**src/rtl/seq_detector_prog_if.sv**
```systemverilog
// Bus bundle for the programmable sequence detector:
// serial input, runtime configuration and match outputs.
interface seq_detector_prog_if #(
    parameter int MAX_LEN = 16,
    parameter int CNT_W   = 8
);
    localparam int LEN_W = $clog2(MAX_LEN + 1);

    logic               din_valid;
    logic               din;
    logic               cfg_load;
    logic [MAX_LEN-1:0] cfg_pattern;
    logic [LEN_W-1:0]   cfg_len;
    logic               cfg_overlap;
    logic               detect;
    logic [CNT_W-1:0]   match_count;
    logic               cfg_err;

    modport master (
        output din_valid, din, cfg_load,
        output cfg_pattern, cfg_len, cfg_overlap,
        input  detect, match_count, cfg_err
    );

    modport slave (
        input  din_valid, din, cfg_load,
        input  cfg_pattern, cfg_len, cfg_overlap,
        output detect, match_count, cfg_err
    );
endinterface

```
**src/rtl/seq_detector_prog.sv**
```systemverilog
// Runtime-programmable serial sequence detector with
// overlap select, one-cycle detect pulse and saturating count.
module seq_detector_prog #(
    parameter int MAX_LEN = 16,
    parameter int CNT_W   = 8
) (
    input logic              clk,
    input logic              rst,
    seq_detector_prog_if.slave bus
);
    localparam int LEN_W = $clog2(MAX_LEN + 1);
    localparam logic [LEN_W-1:0] LEN_MAX = LEN_W'(MAX_LEN);
    localparam logic [LEN_W-1:0] LEN_RST = LEN_W'(4);
    localparam logic [MAX_LEN-1:0] PAT_RST = MAX_LEN'(4'b1000);

    logic [MAX_LEN-1:0] hist;
    logic [MAX_LEN-1:0] hist_n;
    logic [MAX_LEN-1:0] pat;
    logic [MAX_LEN-1:0] mask;
    logic [LEN_W-1:0]   fill;
    logic [LEN_W-1:0]   fill_n;
    logic [LEN_W-1:0]   len;
    logic               ovl;
    logic               match;
    logic               cfg_ok;
    logic               detect_q;
    logic               cfg_err_q;
    logic [CNT_W-1:0]   cnt_q;

    assign bus.detect      = detect_q;
    assign bus.match_count = cnt_q;
    assign bus.cfg_err     = cfg_err_q;

    // Next history/fill and the masked compare of the newest len bits
    always_comb begin
        hist_n = {hist[MAX_LEN-2:0], bus.din};
        fill_n = (fill == LEN_MAX) ? fill : fill + LEN_W'(1);
        mask   = ~({MAX_LEN{1'b1}} << len);
        match  = (fill_n >= len) && (((hist_n ^ pat) & mask) == '0);
        cfg_ok = (bus.cfg_len != '0) && (bus.cfg_len <= LEN_MAX);
    end

    // Config load beats data; a match in non-overlap mode empties fill
    always_ff @(posedge clk) begin
        if (rst) begin
            hist      <= '0;
            fill      <= '0;
            pat       <= PAT_RST;
            len       <= LEN_RST;
            ovl       <= 1'b1;
            detect_q  <= 1'b0;
            cnt_q     <= '0;
            cfg_err_q <= 1'b0;
        end else if (bus.cfg_load) begin
            detect_q <= 1'b0;
            if (cfg_ok) begin
                pat       <= bus.cfg_pattern;
                len       <= bus.cfg_len;
                ovl       <= bus.cfg_overlap;
                fill      <= '0;
                cnt_q     <= '0;
                cfg_err_q <= 1'b0;
            end else begin
                cfg_err_q <= 1'b1;
            end
        end else if (bus.din_valid) begin
            hist     <= hist_n;
            detect_q <= match;
            if (match) begin
                if (cnt_q != '1)
                    cnt_q <= cnt_q + CNT_W'(1);
                fill <= ovl ? fill_n : '0;
            end else begin
                fill <= fill_n;
            end
        end else begin
            detect_q <= 1'b0;
        end
    end
endmodule

```
**src/flat_wrapper.sv**
```systemverilog
// flat-port wrapper written by rule: the top's interface ports become plain ports
module seq_detector_prog_flat 
#(
    parameter int MAX_LEN = 16,
    parameter int CNT_W   = 8
)
  (clk, rst, bus_din_valid, bus_din, bus_cfg_load, bus_cfg_pattern, bus_cfg_len, bus_cfg_overlap, bus_detect, bus_match_count, bus_cfg_err);
  seq_detector_prog_if #(.MAX_LEN(MAX_LEN), .CNT_W(CNT_W)) bus_i ();
  input logic clk;
  input logic rst;
  input wire logic [$bits(bus_i.din_valid)-1:0] bus_din_valid;
  input wire logic [$bits(bus_i.din)-1:0] bus_din;
  input wire logic [$bits(bus_i.cfg_load)-1:0] bus_cfg_load;
  input wire logic [$bits(bus_i.cfg_pattern)-1:0] bus_cfg_pattern;
  input wire logic [$bits(bus_i.cfg_len)-1:0] bus_cfg_len;
  input wire logic [$bits(bus_i.cfg_overlap)-1:0] bus_cfg_overlap;
  output wire logic [$bits(bus_i.detect)-1:0] bus_detect;
  output wire logic [$bits(bus_i.match_count)-1:0] bus_match_count;
  output wire logic [$bits(bus_i.cfg_err)-1:0] bus_cfg_err;
  assign bus_i.din_valid = bus_din_valid;
  assign bus_i.din = bus_din;
  assign bus_i.cfg_load = bus_cfg_load;
  assign bus_i.cfg_pattern = bus_cfg_pattern;
  assign bus_i.cfg_len = bus_cfg_len;
  assign bus_i.cfg_overlap = bus_cfg_overlap;
  assign bus_detect = bus_i.detect;
  assign bus_match_count = bus_i.match_count;
  assign bus_cfg_err = bus_i.cfg_err;
  seq_detector_prog #(.MAX_LEN(MAX_LEN), .CNT_W(CNT_W)) u_core (.clk(clk), .rst(rst), .bus(bus_i));
endmodule
```
**config.mk**
```make
export PLATFORM = ihp-sg13g2
export DESIGN_NAME = seq_detector_prog_flat
export DESIGN_NICKNAME = d
export VERILOG_FILES = /design/src/rtl/seq_detector_prog_if.sv /design/src/rtl/seq_detector_prog.sv /design/src/flat_wrapper.sv
export SDC_FILE = /design/constraint.sdc
export NUM_CORES = 1
export LEC_CHECK = 0
export BUFFER_PORTS_ARGS = -buffer_cell sg13g2_buf_4
export CORE_UTILIZATION = 39
export CTS_CLUSTER_SIZE = 6
export DETAILED_ROUTE_END_ITERATION = 7
export PLACE_DENSITY = 0.62
export SYNTH_ARGS = -nofsm -noshare
export SYNTH_HDL_FRONTEND = slang
export SYNTH_SLANG_ARGS = --single-unit
```
**constraint.sdc**
```tcl
create_clock -name clk -period 1.7 [get_ports clk]
set_input_delay 0 -clock clk [delete_from_list [all_inputs] [get_ports clk]]
set_output_delay 0 -clock clk [all_outputs]
set_load 0.005 [all_outputs]
```
Word-level counts from Yosys, hierarchy flattened
Index checks and enable logic that the tools add are counted.
Widths: inputs -> output; s select.

cells by class
  bitwise gates (word level) = 5
  multiplexer cells = 12
  reductions and logical operators = 12
  $add $sub $neg = 2
  equality and inequality tests = 3
  magnitude comparators = 2
  shifts and indexed selects = 1

operators by type and width
  cell                   number
  $mux 8                 5
  $mux 5                 6
  $and 16x16->16         1
  $logic_not 16->1       1
  $not 16->16            1
  $shl 16x5->16 const A  1
  $xor 16x16->16         1
  $add 8x1->8 const B    1
  $ne 8x8->1 const B     1
  $reduce_and 2->1       3
  $reduce_bool 2->1      3
  $add 5x1->5 const B    1
  $eq 5x5->1 const B     1
  $ge 5x5->1             1
  $le 5x5->1 const B     1
  $reduce_bool 5->1      1
  $reduce_and 4->1       1
  $reduce_or 3->1        1
  $logic_and 1x1->1      2
  $ne 2x1->1 const B     1
  $not 1->1              2
  $mux 1                 1

storage, ports and cells
  flip-flop bits (word level) = 52
  output and inout bits = 10
  logic and storage cells = 45

Depth between registers and ports, before layout
Gate-level depths: netlist of the first run.

  depth after elaboration = 8
  depth in mapped cells = 8
  depth with buffers taken out = 7

Worst setup path before layout of the first run
Ideal clock, no wire load.

  path kind = flip-flop to flip-flop
  start point = register u_core.len[1]
  end point = register u_core.cnt_q[1] (netlist: u_core.bus.match_count[1])
  cell stages (with the launch flop) = 9
  arrival time = 1364 ps
  clock period less this slack = 1482 ps
  slack = 218 ps
  library setup time = 118 ps
  data required time = 1582 ps
  cells stage by stage = dfrbpq_1 buf_16 o21ai_1 a21oi_1 o21ai_1 a21oi_2 nor4_2 nand4_1 mux2_1

on the way
  cells in the longest elaborated chain, start to end = 7
  elaborated cells on any way between the ends = 8
  those cells by class = 1 x order compare; 1 x shift; 2 x bitwise; 4 x reduce/logical

ends and longest elaborated chain
  item                           line                     source
  start, declared                seq_detector_prog.sv:22  logic [LEN_W-1:0] len;
  start signal, assigned         seq_detector_prog.sv:58  len <= bus.cfg_len;
  $shl 16x5->16                  seq_detector_prog.sv:38  mask = ~({MAX_LEN{1'b1}} << len);
  $not 16->16                    seq_detector_prog.sv:38
  $and 16x16->16                 seq_detector_prog.sv:39  match = (fill_n >= len) && (((hist_n ^ pat) & mask) == '0);
  $logic_not 16->1               seq_detector_prog.sv:39
  $logic_and 1x1->1 *            seq_detector_prog.sv:39
  $reduce_bool 2->1 (no line) *  --
  $reduce_and 4->1 (no line) *   --
  end signal, assigned           seq_detector_prog.sv:71  cnt_q <= cnt_q + CNT_W'(1);
  end, declared                  seq_detector_prog.sv:28  logic [CNT_W-1:0] cnt_q;

Mark *: on every way between the ends. The rest lies on a longest branch, timed or not.
A chain may end at the register's enable or synchronous reset.

Worst setup path after layout of the first run
  start point = register u_core.fill[2]
  end point = register u_core.cnt_q[6] (netlist: u_core.bus.match_count[6])

on the way
  cells in the longest elaborated chain, start to end = 6
  elaborated cells on any way between the ends = 7
  those cells by class = 1 x add/sub; 1 x order compare; 1 x eq/ne; 1 x mux; 3 x reduce/logical

ends and longest elaborated chain
  item                                              line                     source
  start, declared                                   seq_detector_prog.sv:20  logic [LEN_W-1:0] fill;
  start signal, assigned                            seq_detector_prog.sv:72  fill <= ovl ? fill_n : '0;
  start signal, assigned                            seq_detector_prog.sv:74  fill <= fill_n;
  $add 5x1->5 / $eq 5x5->1 (equally long branches)  seq_detector_prog.sv:37  fill_n = (fill == LEN_MAX) ? fill : fill + LEN_W'(1);
  $mux 5 *                                          seq_detector_prog.sv:37
  $ge 5x5->1 *                                      seq_detector_prog.sv:39
  $logic_and 1x1->1 *                               seq_detector_prog.sv:39
  $reduce_bool 2->1 (no line) *                     --
  $reduce_and 4->1 (no line) *                      --

Marks and branches as above.

==> impl_metrics.env, run 1 <==
export IMPL_ys_flop_type="dfrbpq_1"
export IMPL_fmax_mhz=629
export IMPL_syn_cell_area_sq_um=5490
export IMPL_clock_latency_ns=0.24
export IMPL_grt_pass1_vias=2925
export IMPL_top_layer_used="Metal4"
export IMPL_tightestPinTransition_ns=0.403
export IMPL_vias=2867
export IMPL_grt_pass1_wl_microns=17600
export IMPL_metal2_length_microns=5990
export IMPL_ys_types=34
export IMPL_pwr_share_seq_pct=69.0
export IMPL_routed_wl_metal4_microns=395
export IMPL_finalInstanceArea_sq_um=6980
export IMPL_p_leak_nw=458
export IMPL_gp_congestion=0.476
export IMPL_core_sq_um=13800
export IMPL_period_needed_ns=1.59
export IMPL_slew_headroom_pct=83.9
export IMPL_synth_warning_count=1
export IMPL_antenna_found_initial=0
export IMPL_io_pins=37
export IMPL_rows=31
export IMPL_synth_top_cell_by_area="dfrbpq_1"
export IMPL_htree_levels=3
export IMPL_dp_cells=460
export IMPL_power_switching_mw=0.456
export IMPL_nWellTaps=0
export IMPL_metal3_length_microns=4240
export IMPL_setup_violations_final=0
export IMPL_slew_violations=0
export IMPL_ys_ff_latch=52
export IMPL_crit_type="flip-flop to flip-flop"
export IMPL_cts_buffer_depth=2
export IMPL_cp_arrival_ns=1.69
export IMPL_ys_seq_area_share_pct=46.4
export IMPL_cap_viol_max_count=0
export IMPL_cts_tree="done"
export IMPL_numCtsBuffers=9
export IMPL_die_area_sq_um=23600
export IMPL_placed_area_sq_um=6400
export IMPL_drc=0
export IMPL_avgSynthCellArea_sq_um=15.1
export IMPL_hp_class="primary input to flip-flop"
export IMPL_drt_wl_total_microns=10600
export IMPL_nets=528
export IMPL_start_kind="flip-flop"
export IMPL_power_mw=2.50
export IMPL_final_antenna_net_count=0
export IMPL_die_y_microns=154
export IMPL_post_synth_top_area_fraction_pct=46.4
export IMPL_worstPathRequired_ns=1.80
export IMPL_final_cells=503
export IMPL_cts_num_sinks=52
export IMPL_pwr_density_cell_nw_per_um2=358
export IMPL_drt_wirelength_per_cell_microns=21.1
export IMPL_synthCells=363
export IMPL_drive_gt1_share_pct=10.7
export IMPL_dp_final_hpwl_microns=8160
export IMPL_internal_power_mw=2.05
export IMPL_insertedDiodeCount=0
export IMPL_yosysMostFrequentCell="nand2_1"
export IMPL_grt_overflow=0
export IMPL_grt_max_degree=9
export IMPL_drt_initial_drc_count=126
export IMPL_fill_cells=826
export IMPL_critPathCaptureType="flip-flop"
export IMPL_drv_fanout=0
export IMPL_synthTopCellsByArea="dfrbpq_1, nand2_1, a21oi_1"
export IMPL_status="finished, final reports clean"
export IMPL_dr_pass1_iters=4
export IMPL_path_clk_slew_ns=0.05
export IMPL_fp_dieW_microns=154
export IMPL_finalHoldViolations=0
export IMPL_grt_usage_pct=6.39
export IMPL_p_sw_share_pct=18.2
export IMPL_viasPerCell=5.70
export IMPL_vdd_drop_max_uv=5860
export IMPL_holdWs_ns=0.0326
export IMPL_port_buffer_count=36
export IMPL_area_growth_syn_to_layout_pct=27.3
export IMPL_comb_power_share_pct=12.0
export IMPL_period_share_pct=93.5
export IMPL_ys_top_cells_by_count="nand2_1, dfrbpq_1, a21oi_1, nor2_1, o21ai_1"
export IMPL_clkPwrFrac_pct=18.9
export IMPL_start_util_pct=39.7
export IMPL_cts_root_buf="buf_4"
export IMPL_finClkSkew_ns=0.00599
export IMPL_critical_path_max_fanout=8
## placed cells by master, fill, tap and decap left out, types with 6 or more instances in the layout
cell	n
a21oi_1	45
a22oi_1	6
and2_1	9
buf_1	34
buf_4	46
dfrbpq_1	52
dlygate4sd3_1	22
inv_1	10
nand2_1	86
nand2b_1	12
nand3_1	7
nand4_1	11
nor2_1	18
nor3_1	9
nor4_1	10
o21ai_1	17
tiehi	52
xnor2_1	6
xor2_1	12
## sequential cells by signal, indices dropped and copies added (netlist names)
name	count
u_core.ovl	1
u_core.bus.cfg_err	1
u_core.bus.match_count	8
u_core.bus.detect	1
u_core.pat	16
u_core.len	5
u_core.hist	15
u_core.fill	5
## through the flow
| stage | util [%] | setup TNS [ns] | setup WS [ns] |
|---|---|---|---|
| 2_1_floorplan | - | 0 | 0.218 |
| 3_3_place_gp | 46.3 | 0 | 0.124 |
| 3_5_place_dp | 46.3 | 0 | 0.111 |
| 4_1_cts | 49.8 | 0 | 0.104 |
| 5_1_grt | 50.5 | -0.0371 | -0.0371 |
| 6_report | 50.5 | 0 | 0.111 |
## repair_timing
| action | 4_1_cts | 5_1_grt |
|---|---|---|
| setup endpoints to repair | 0 | 9 |
| hold buffers | 21 | 1 |
| resized for setup | 0 | 1 |
| setup buffers | 0 | 8 |
| hold endpoints to repair | 23 | 1 |
## cell type report
class                           count  area, sq um  share of cell area (%)
Inverter                            6         32.7                   0.468
Timing Repair Buffer               95         1160                    16.6
Multi-Input combinational cell    285         2710                    38.8
Clock buffer                        9          131                    1.87
Clock inverter                      4         21.8                   0.312
Sequential cell                    52         2550                    36.5
Tie cell                           52          377                    5.40
## worst paths after layout
| path | from | endpoint | slack, ns | depth (start not counted) |
|---|---|---|---|---|
| worst min-delay path | bus_cfg_pattern[3] | u_core.pat[3] | 0.03 | 3 |
| worst max-delay path | u_core.fill[2] | u_core.bus.match_count[6] | 0.11 | 8 |
| worst max register to register | u_core.fill[2] | u_core.bus.match_count[6] | 0.11 | 8 |
| worst min register to register | u_core.hist[2] | u_core.hist[3] | 0.31 | 2 |
## kinds of logic (layout without fill, tap and decap cells)
family / after synthesis / after routing / synth area share [%]
AO/OA/AOI/OAI: 77 / 77 / 13.7
XOR/XNOR: 18 / 18 / 4.76
other: 1 / 52 / 0.132
AND/OR/NAND/NOR: 186 / 186 / 29.5
flip-flops: 52 / 52 / 46.4
multiplexers: 4 / 4 / 1.32
buffers and inverters: 25 / 114 / 4.20
## power by group through the flow
stage / logic, mW / clock network (mW) / registers, mW
finish: 0.301 / 0.474 / 1.73
global route: 0.335 / 0.546 / 1.73
CTS: 0.288 / 0.499 / 1.73
detailed placement: 0.257 / 0 / 1.75
global placement: 0.254 / 0 / 1.75
floorplan: 0.165 / 0 / 1.74
## routing by layer
metal / GRT usage, % / vias up
Metal1: - / 1521
Metal2: 17.4 / 1280
Metal3: 9.15 / 66
Metal4: 0 / 0
Metal5: 0 / -
## worst max-delay path: stages, from the launching register on
cell	delay, ns
dfrbpq_1	0.26
nand4_1	0.19
xor2_1	0.14
nor2_1	0.08
nor4_1	0.34
nor3_2	0.12
buf_1	0.10
and4_1	0.08
o21ai_1	0.12
No activity file was read; power rests on OpenSTA's default activity.
==> inputs of run 2 (changes only) <==
--- a/config.mk
+++ b/config.mk
@@ -5,11 +5,13 @@
 export SDC_FILE = /design/constraint.sdc
 export NUM_CORES = 1
 export LEC_CHECK = 0
+export ABC_AREA = 1
 export BUFFER_PORTS_ARGS = -buffer_cell sg13g2_buf_4
 export CORE_UTILIZATION = 39
 export CTS_CLUSTER_SIZE = 6
 export DETAILED_ROUTE_END_ITERATION = 7
 export PLACE_DENSITY = 0.62
+export REMOVE_ABC_BUFFERS = 1
 export SYNTH_ARGS = -nofsm -noshare
 export SYNTH_HDL_FRONTEND = slang
 export SYNTH_SLANG_ARGS = --single-unit
==> impl_metrics.env, run 2 <==
export IMPL_status="finished, final reports clean"
export IMPL_ys_flop_type="dfrbpq_1"
export IMPL_clock_latency_ns=0.23
export IMPL_nets=520
export IMPL_hp_class="primary input to flip-flop"
export IMPL_largest_register_ffs=16
export IMPL_slew_violations=0
export IMPL_slew_headroom_pct=90.2
export IMPL_timing_rr_start="u_core.len[4]"
export IMPL_ys_ff_latch=52
export IMPL_die_y_microns=150
export IMPL_syn_cell_area_sq_um=5190
export IMPL_die_area_sq_um=22600
export IMPL_worstPathRequired_ns=1.81
export IMPL_drv_fanout=0
export IMPL_grt_pass1_wl_microns=15200
export IMPL_rsz0062_at_grt="no"
export IMPL_min_path_cells=3
export IMPL_fin_setup_tns_ns=0
export IMPL_final_common_cell="nand2_1"
export IMPL_avgSynthCellArea_sq_um=14.3
export IMPL_grt_pass1_vias=2571
export IMPL_yosysMostFrequentCell="nand2_1"
export IMPL_port_buffer_count=36
export IMPL_core_sq_um=13000
export IMPL_critPathCaptureType="flip-flop"
export IMPL_reg2reg_setup_slack_ns=0.21
export IMPL_setup_violations_final=0
export IMPL_ys_types=24
export IMPL_cts_resized=0
export IMPL_ys_top_cells_by_count="nand2_1, a21oi_1, dfrbpq_1, inv_1, o21ai_1"
export IMPL_fp_dieW_microns=150
export IMPL_cp_arrival_ns=1.63
export IMPL_dp_cells=458
export IMPL_insertedDiodeCount=0
export IMPL_synthCells=363
export IMPL_cts_root_buf="buf_4"
export IMPL_grt_overflow=0
export IMPL_io_pins=37
export IMPL_drt_initial_drc_count=101
export IMPL_htree_levels=3
export IMPL_dpl_worst_slack_ns=0.244
export IMPL_period_needed_ns=1.52
export IMPL_drc=0
export IMPL_pwr_density_cell_nw_per_um2=391
export IMPL_crit_type="primary input to flip-flop"
export IMPL_antenna_found_initial=0
export IMPL_path_clk_slew_ns=0.05
export IMPL_fmax_mhz=658
export IMPL_fin_ws_ns=0.180
export IMPL_dp_final_hpwl_microns=7220
export IMPL_grt_usage_pct=5.90
export IMPL_synthTopCellsByArea="dfrbpq_1, a21oi_1, nand2_1"
export IMPL_finalHoldViolations=0
export IMPL_grt_max_degree=9
export IMPL_synth_top_cell_by_area="dfrbpq_1"
export IMPL_finClkSkew_ns=0.00661
export IMPL_drive_gt1_share_pct=13.1
export IMPL_hold_path_end="u_core.bus.cfg_err"
export IMPL_final_antenna_net_count=0
export IMPL_numCtsBuffers=9
export IMPL_start_util_pct=39.9
export IMPL_r2r_end="u_core.bus.match_count[3]"
export IMPL_cts_tree="done"
export IMPL_tightestPinTransition_ns=0.245
export IMPL_hp_start="bus_cfg_load"
export IMPL_final_cell_mix="nand2_1, a21oi_1, inv_1, dfrbpq_1, tiehi"
export IMPL_regMostFlops="u_core.pat"
export IMPL_vias=2527
export IMPL_cts_num_sinks=52
export IMPL_cap_viol_max_count=0
export IMPL_drt_wirelength_per_cell_microns=18.7
export IMPL_p_leak_nw=425
export IMPL_post_synth_top_area_fraction_pct=49.1
export IMPL_holdWs_ns=0.0304
export IMPL_nWellTaps=0
export IMPL_ys_seq_area_share_pct=49.1
export IMPL_drt_wl_total_microns=9240
export IMPL_period_share_pct=89.4
export IMPL_vdd_drop_max_uv=4530
export IMPL_cp_startpoint="bus_cfg_len[0]"
export IMPL_reg2reg_depth=12
export IMPL_viasPerCell=5.11
export IMPL_area_growth_syn_to_layout_pct=28.4
export IMPL_rows=30
export IMPL_synth_warning_count=1
export IMPL_critical_path_max_fanout=8
export IMPL_start_kind="primary input"
export IMPL_dr_pass1_iters=4
export IMPL_gp_congestion=0.483
export IMPL_cts_buffer_depth=2
export IMPL_power_mw=2.61
export IMPL_final_cells=495
==> run 2: power breakdown <==
part / internal [mW] / total [mW] / switching [mW]
clock network: 0.203 / 0.474 / 0.271
logic: 0.168 / 0.350 / 0.183
registers: 1.74 / 1.78 / 0.0398
==> run 2: cell families after synthesis <==
group / after synthesis / synth area share [%]
flops: 52 / 49.1
simple gates: 126 / 20.1
other cells: 1 / 0.140
buf+inv: 65 / 7.84
xor+xnor: 18 / 5.04
compound gates: 101 / 17.8
==> run 2: worst max path at each step <==
stage / slack (ns) / end / depth (start not counted)
after global routing: 0.02 / u_core.bus.match_count[6] / 15
final: 0.18 / u_core.pat[10] / 10
after floorplan: 0.36 / u_core.bus.match_count[0] / 8
after global placement: 0.27 / u_core.bus.match_count[4] / 12
after CTS: 0.20 / u_core.pat[10] / 10
after detailed placement: 0.24 / u_core.bus.match_count[3] / 12
==> run 2: final cells by class <==
class | count | area (sq um)
clock buffer | 9 | 131
clock inverter | 4 | 21.8
fill | 795 | 6350
inverter | 53 | 296
multi-input combinational | 245 | 2220
sequential | 52 | 2550
tie | 52 | 377
timing repair buffer | 80 | 1060
==> run 2: critical path: stages <==
cell	delay (ns)
dlygate4sd3_1	0.36
buf_4	0.08
nor4_1	0.25
xnor2_1	0.17
nand2_2	0.15
buf_1	0.16
buf_2	0.15
buf_1	0.15
o21ai_1	0.11
a21oi_1	0.05
==> run 2: per-stage QoR <==
| stage | instance area, sq um | utilization [%] |
|---|---|---|
| 2_1_floorplan | 5450 | - |
| 3_3_place_gp | 6120 | 47.0 |
| 3_5_place_dp | 6120 | 47.0 |
| 4_1_cts | 6660 | 51.2 |
| 5_1_grt | 6660 | 51.2 |
| 6_report | 6660 | 51.2 |
==> run 2: what timing repair did <==
item / 4_1_cts / 5_1_grt
endpoints found under the hold margin: 26 / 0
hold buffers: 24 / 0
setup buffers: 0 / 0
setup endpoints to repair: 0 / 0
==> run 2: routing by layer <==
layer | share of wire [%] | up-vias | routed length, microns | GRT usage [%]
Metal5 | 0 | - | 0 | 0
Metal4 | 1.6 | 0 | 145 | 0
Metal3 | 42 | 37 | 3920 | 9.23
Metal2 | 56 | 1068 | 5170 | 15.0
Metal1 | - | 1422 | - | -
==> inputs of run 3 (changes only) <==
--- a/config.mk
+++ b/config.mk
@@ -5,7 +5,6 @@
 export SDC_FILE = /design/constraint.sdc
 export NUM_CORES = 1
 export LEC_CHECK = 0
-export ABC_AREA = 1
 export BUFFER_PORTS_ARGS = -buffer_cell sg13g2_buf_4
 export CORE_UTILIZATION = 39
 export CTS_CLUSTER_SIZE = 6
==> impl_metrics.env, run 3 (same netlist as run 1, synthesis figures left out) <==
export IMPL_area_growth_syn_to_layout_pct=26.9
export IMPL_power_mw=2.51
export IMPL_status="finished, final reports clean"
export IMPL_critPathCaptureType="flip-flop"
export IMPL_period_share_pct=93.1
export IMPL_hp_class="primary input to flip-flop"
export IMPL_grt_overflow=0
export IMPL_multiInputGateArea_sq_um=2740
export IMPL_grt_pass1_wl_microns=17100
export IMPL_cts_root_buf="buf_4"
export IMPL_gp_congestion=0.470
export IMPL_antenna_found_initial=0
export IMPL_grt_pass1_vias=2801
export IMPL_r2r_end="u_core.bus.match_count[3]"
export IMPL_pwr_density_cell_nw_per_um2=361
export IMPL_drt_wl_total_microns=10600
export IMPL_largest_register_ffs=16
export IMPL_start_util_pct=39.7
export IMPL_fmax_mhz=632
export IMPL_pwr_share_seq_pct=68.8
export IMPL_p_leak_nw=460
export IMPL_critical_path_max_fanout=8
export IMPL_rows=31
export IMPL_clkPwrFrac_pct=19.3
export IMPL_cts_tree="done"
export IMPL_setup_violations_final=0
export IMPL_cp_startpoint="u_core.len[2]"
export IMPL_nets=523
export IMPL_vdd_drop_max_uv=5700
export IMPL_finalInstanceArea_sq_um=6960
export IMPL_rsz0062_at_grt="no"
export IMPL_cap_viol_max_count=0
export IMPL_dr_pass1_iters=4
export IMPL_drive_gt1_share_pct=11.6
export IMPL_drc=0
export IMPL_die_area_sq_um=23600
export IMPL_drv_fanout=0
export IMPL_dp_final_hpwl_microns=8010
export IMPL_tightestPinTransition_ns=0.275
export IMPL_drt_initial_drc_count=186
export IMPL_fill_cells=825
export IMPL_final_antenna_net_count=0
export IMPL_fin_ws_ns=0.117
export IMPL_start_kind="flip-flop"
export IMPL_timing_rr_start="u_core.len[2]"
export IMPL_core_sq_um=13800
export IMPL_io_pins=37
export IMPL_insertedDiodeCount=0
export IMPL_clock_latency_ns=0.25
export IMPL_cpPeakStageDelay_ns=0.31
export IMPL_port_buffer_count=36
export IMPL_numCtsBuffers=9
export IMPL_reg2reg_depth=8
export IMPL_slew_headroom_pct=89.0
export IMPL_power_switching_mw=0.468
export IMPL_crit_type="flip-flop to flip-flop"
export IMPL_die_y_microns=154
export IMPL_seqCellArea_sq_um=2550
export IMPL_grt_max_degree=9
export IMPL_drt_wirelength_per_cell_microns=21.2
export IMPL_viasPerCell=5.57
export IMPL_period_needed_ns=1.58
export IMPL_worstPathCellList="buf_1, nor3_1, a21oi_1, o21ai_1, a21oi_2, or4_1, nor4_1, o21ai_1"
export IMPL_htree_levels=3
export IMPL_finalHoldViolations=0
export IMPL_slew_violations=0
export IMPL_cts_buffer_depth=2
export IMPL_regMostFlops="u_core.pat"
export IMPL_nWellTaps=0
export IMPL_fin_setup_tns_ns=0
export IMPL_vias=2775
export IMPL_final_cell_mix="nand2_1, tiehi, dfrbpq_1, a21oi_1, buf_4"
export IMPL_internal_power_mw=2.04
export IMPL_reg2reg_setup_slack_ns=0.12
export IMPL_grt_usage_pct=6.25
export IMPL_finClkSkew_ns=0.0137
export IMPL_placed_area_sq_um=6400
export IMPL_cp_arrival_ns=1.70
export IMPL_crit_end="u_core.bus.match_count[3]"
export IMPL_p_sw_share_pct=18.6
export IMPL_final_common_cell="nand2_1"
export IMPL_dpl_worst_slack_ns=0.0965
export IMPL_worstPathRequired_ns=1.82
export IMPL_fp_dieW_microns=154
export IMPL_comb_power_share_pct=11.9
export IMPL_cp_common_cell="o21ai_1"
export IMPL_path_clk_slew_ns=0.05
export IMPL_cp_slowest_cell="or4_1"
export IMPL_cts_num_sinks=52
-- run 3: repair_timing --
action	in CTS	in global routing
setup endpoints to repair	0	12
setup buffers	0	3
hold buffers	21	0
resized for setup	0	7
hold endpoints to repair	20	0
-- run 3: worst min path at each step --
| stage | startpoint | to | slack (ns) | cells past startpoint |
|---|---|---|---|---|
| 2_1_floorplan | rst | u_core.bus.match_count[7] | 0.05 | 1 |
| 3_3_place_gp | rst | u_core.pat[6] | 0.16 | 2 |
| 3_5_place_dp | rst | u_core.pat[5] | 0.17 | 2 |
| 4_1_cts | bus_cfg_overlap | u_core.ovl | 0.02 | 3 |
| 5_1_grt | bus_cfg_len[2] | u_core.len[2] | 0.009 | 3 |
| 6_report | bus_cfg_overlap | u_core.ovl | 0.03 | 3 |
-- run 3: power by group through the flow --
stage                     Combinational, mW  Clock [mW]  Sequential [mW]
after floorplan                       0.142           0             1.74
after global placement                0.257           0             1.75
after detailed placement              0.259           0             1.75
after CTS                             0.290       0.504             1.73
after global routing                  0.333       0.546             1.73
final                                 0.300       0.484             1.73
-- run 3: through the flow --
| stage | hold WS, ns | utilization, % | std cells |
|---|---|---|---|
| floorplan | 0.0527 | - | 395 |
| global placement | 0.161 | 46.3 | 461 |
| detailed placement | 0.166 | 46.3 | 461 |
| CTS | 0.0182 | 49.8 | 495 |
| global route | 0.00945 | 50.3 | 498 |
| finish | 0.0314 | 50.3 | 498 |
-- run 3: area by class of cell --
cell class                      count  area share, %
Tie cell                           52           5.42
Sequential cell                    52           36.6
Timing Repair Buffer               90           16.0
Inverter                            6          0.469
Clock buffer                        9           1.88
Clock inverter                      4          0.313
Multi-Input combinational cell    285           39.3
-- run 3: critical path: cells and delay by family, from the launching register on --
kind / cells / cell delay (ns)
AO/OA/AOI/OAI: 4 / 0.41
flip-flops: 1 / 0.25
AND/OR/NAND/NOR: 3 / 0.68
buffers and inverters: 1 / 0.14
-- run 3: layer usage --
metal,vias up,global-route usage [%],wire length [microns]
Metal1,1508,-,-
Metal2,1204,16.7,5870
Metal3,63,9.14,4320
Metal4,0,0.117,361
Metal5,-,0,0
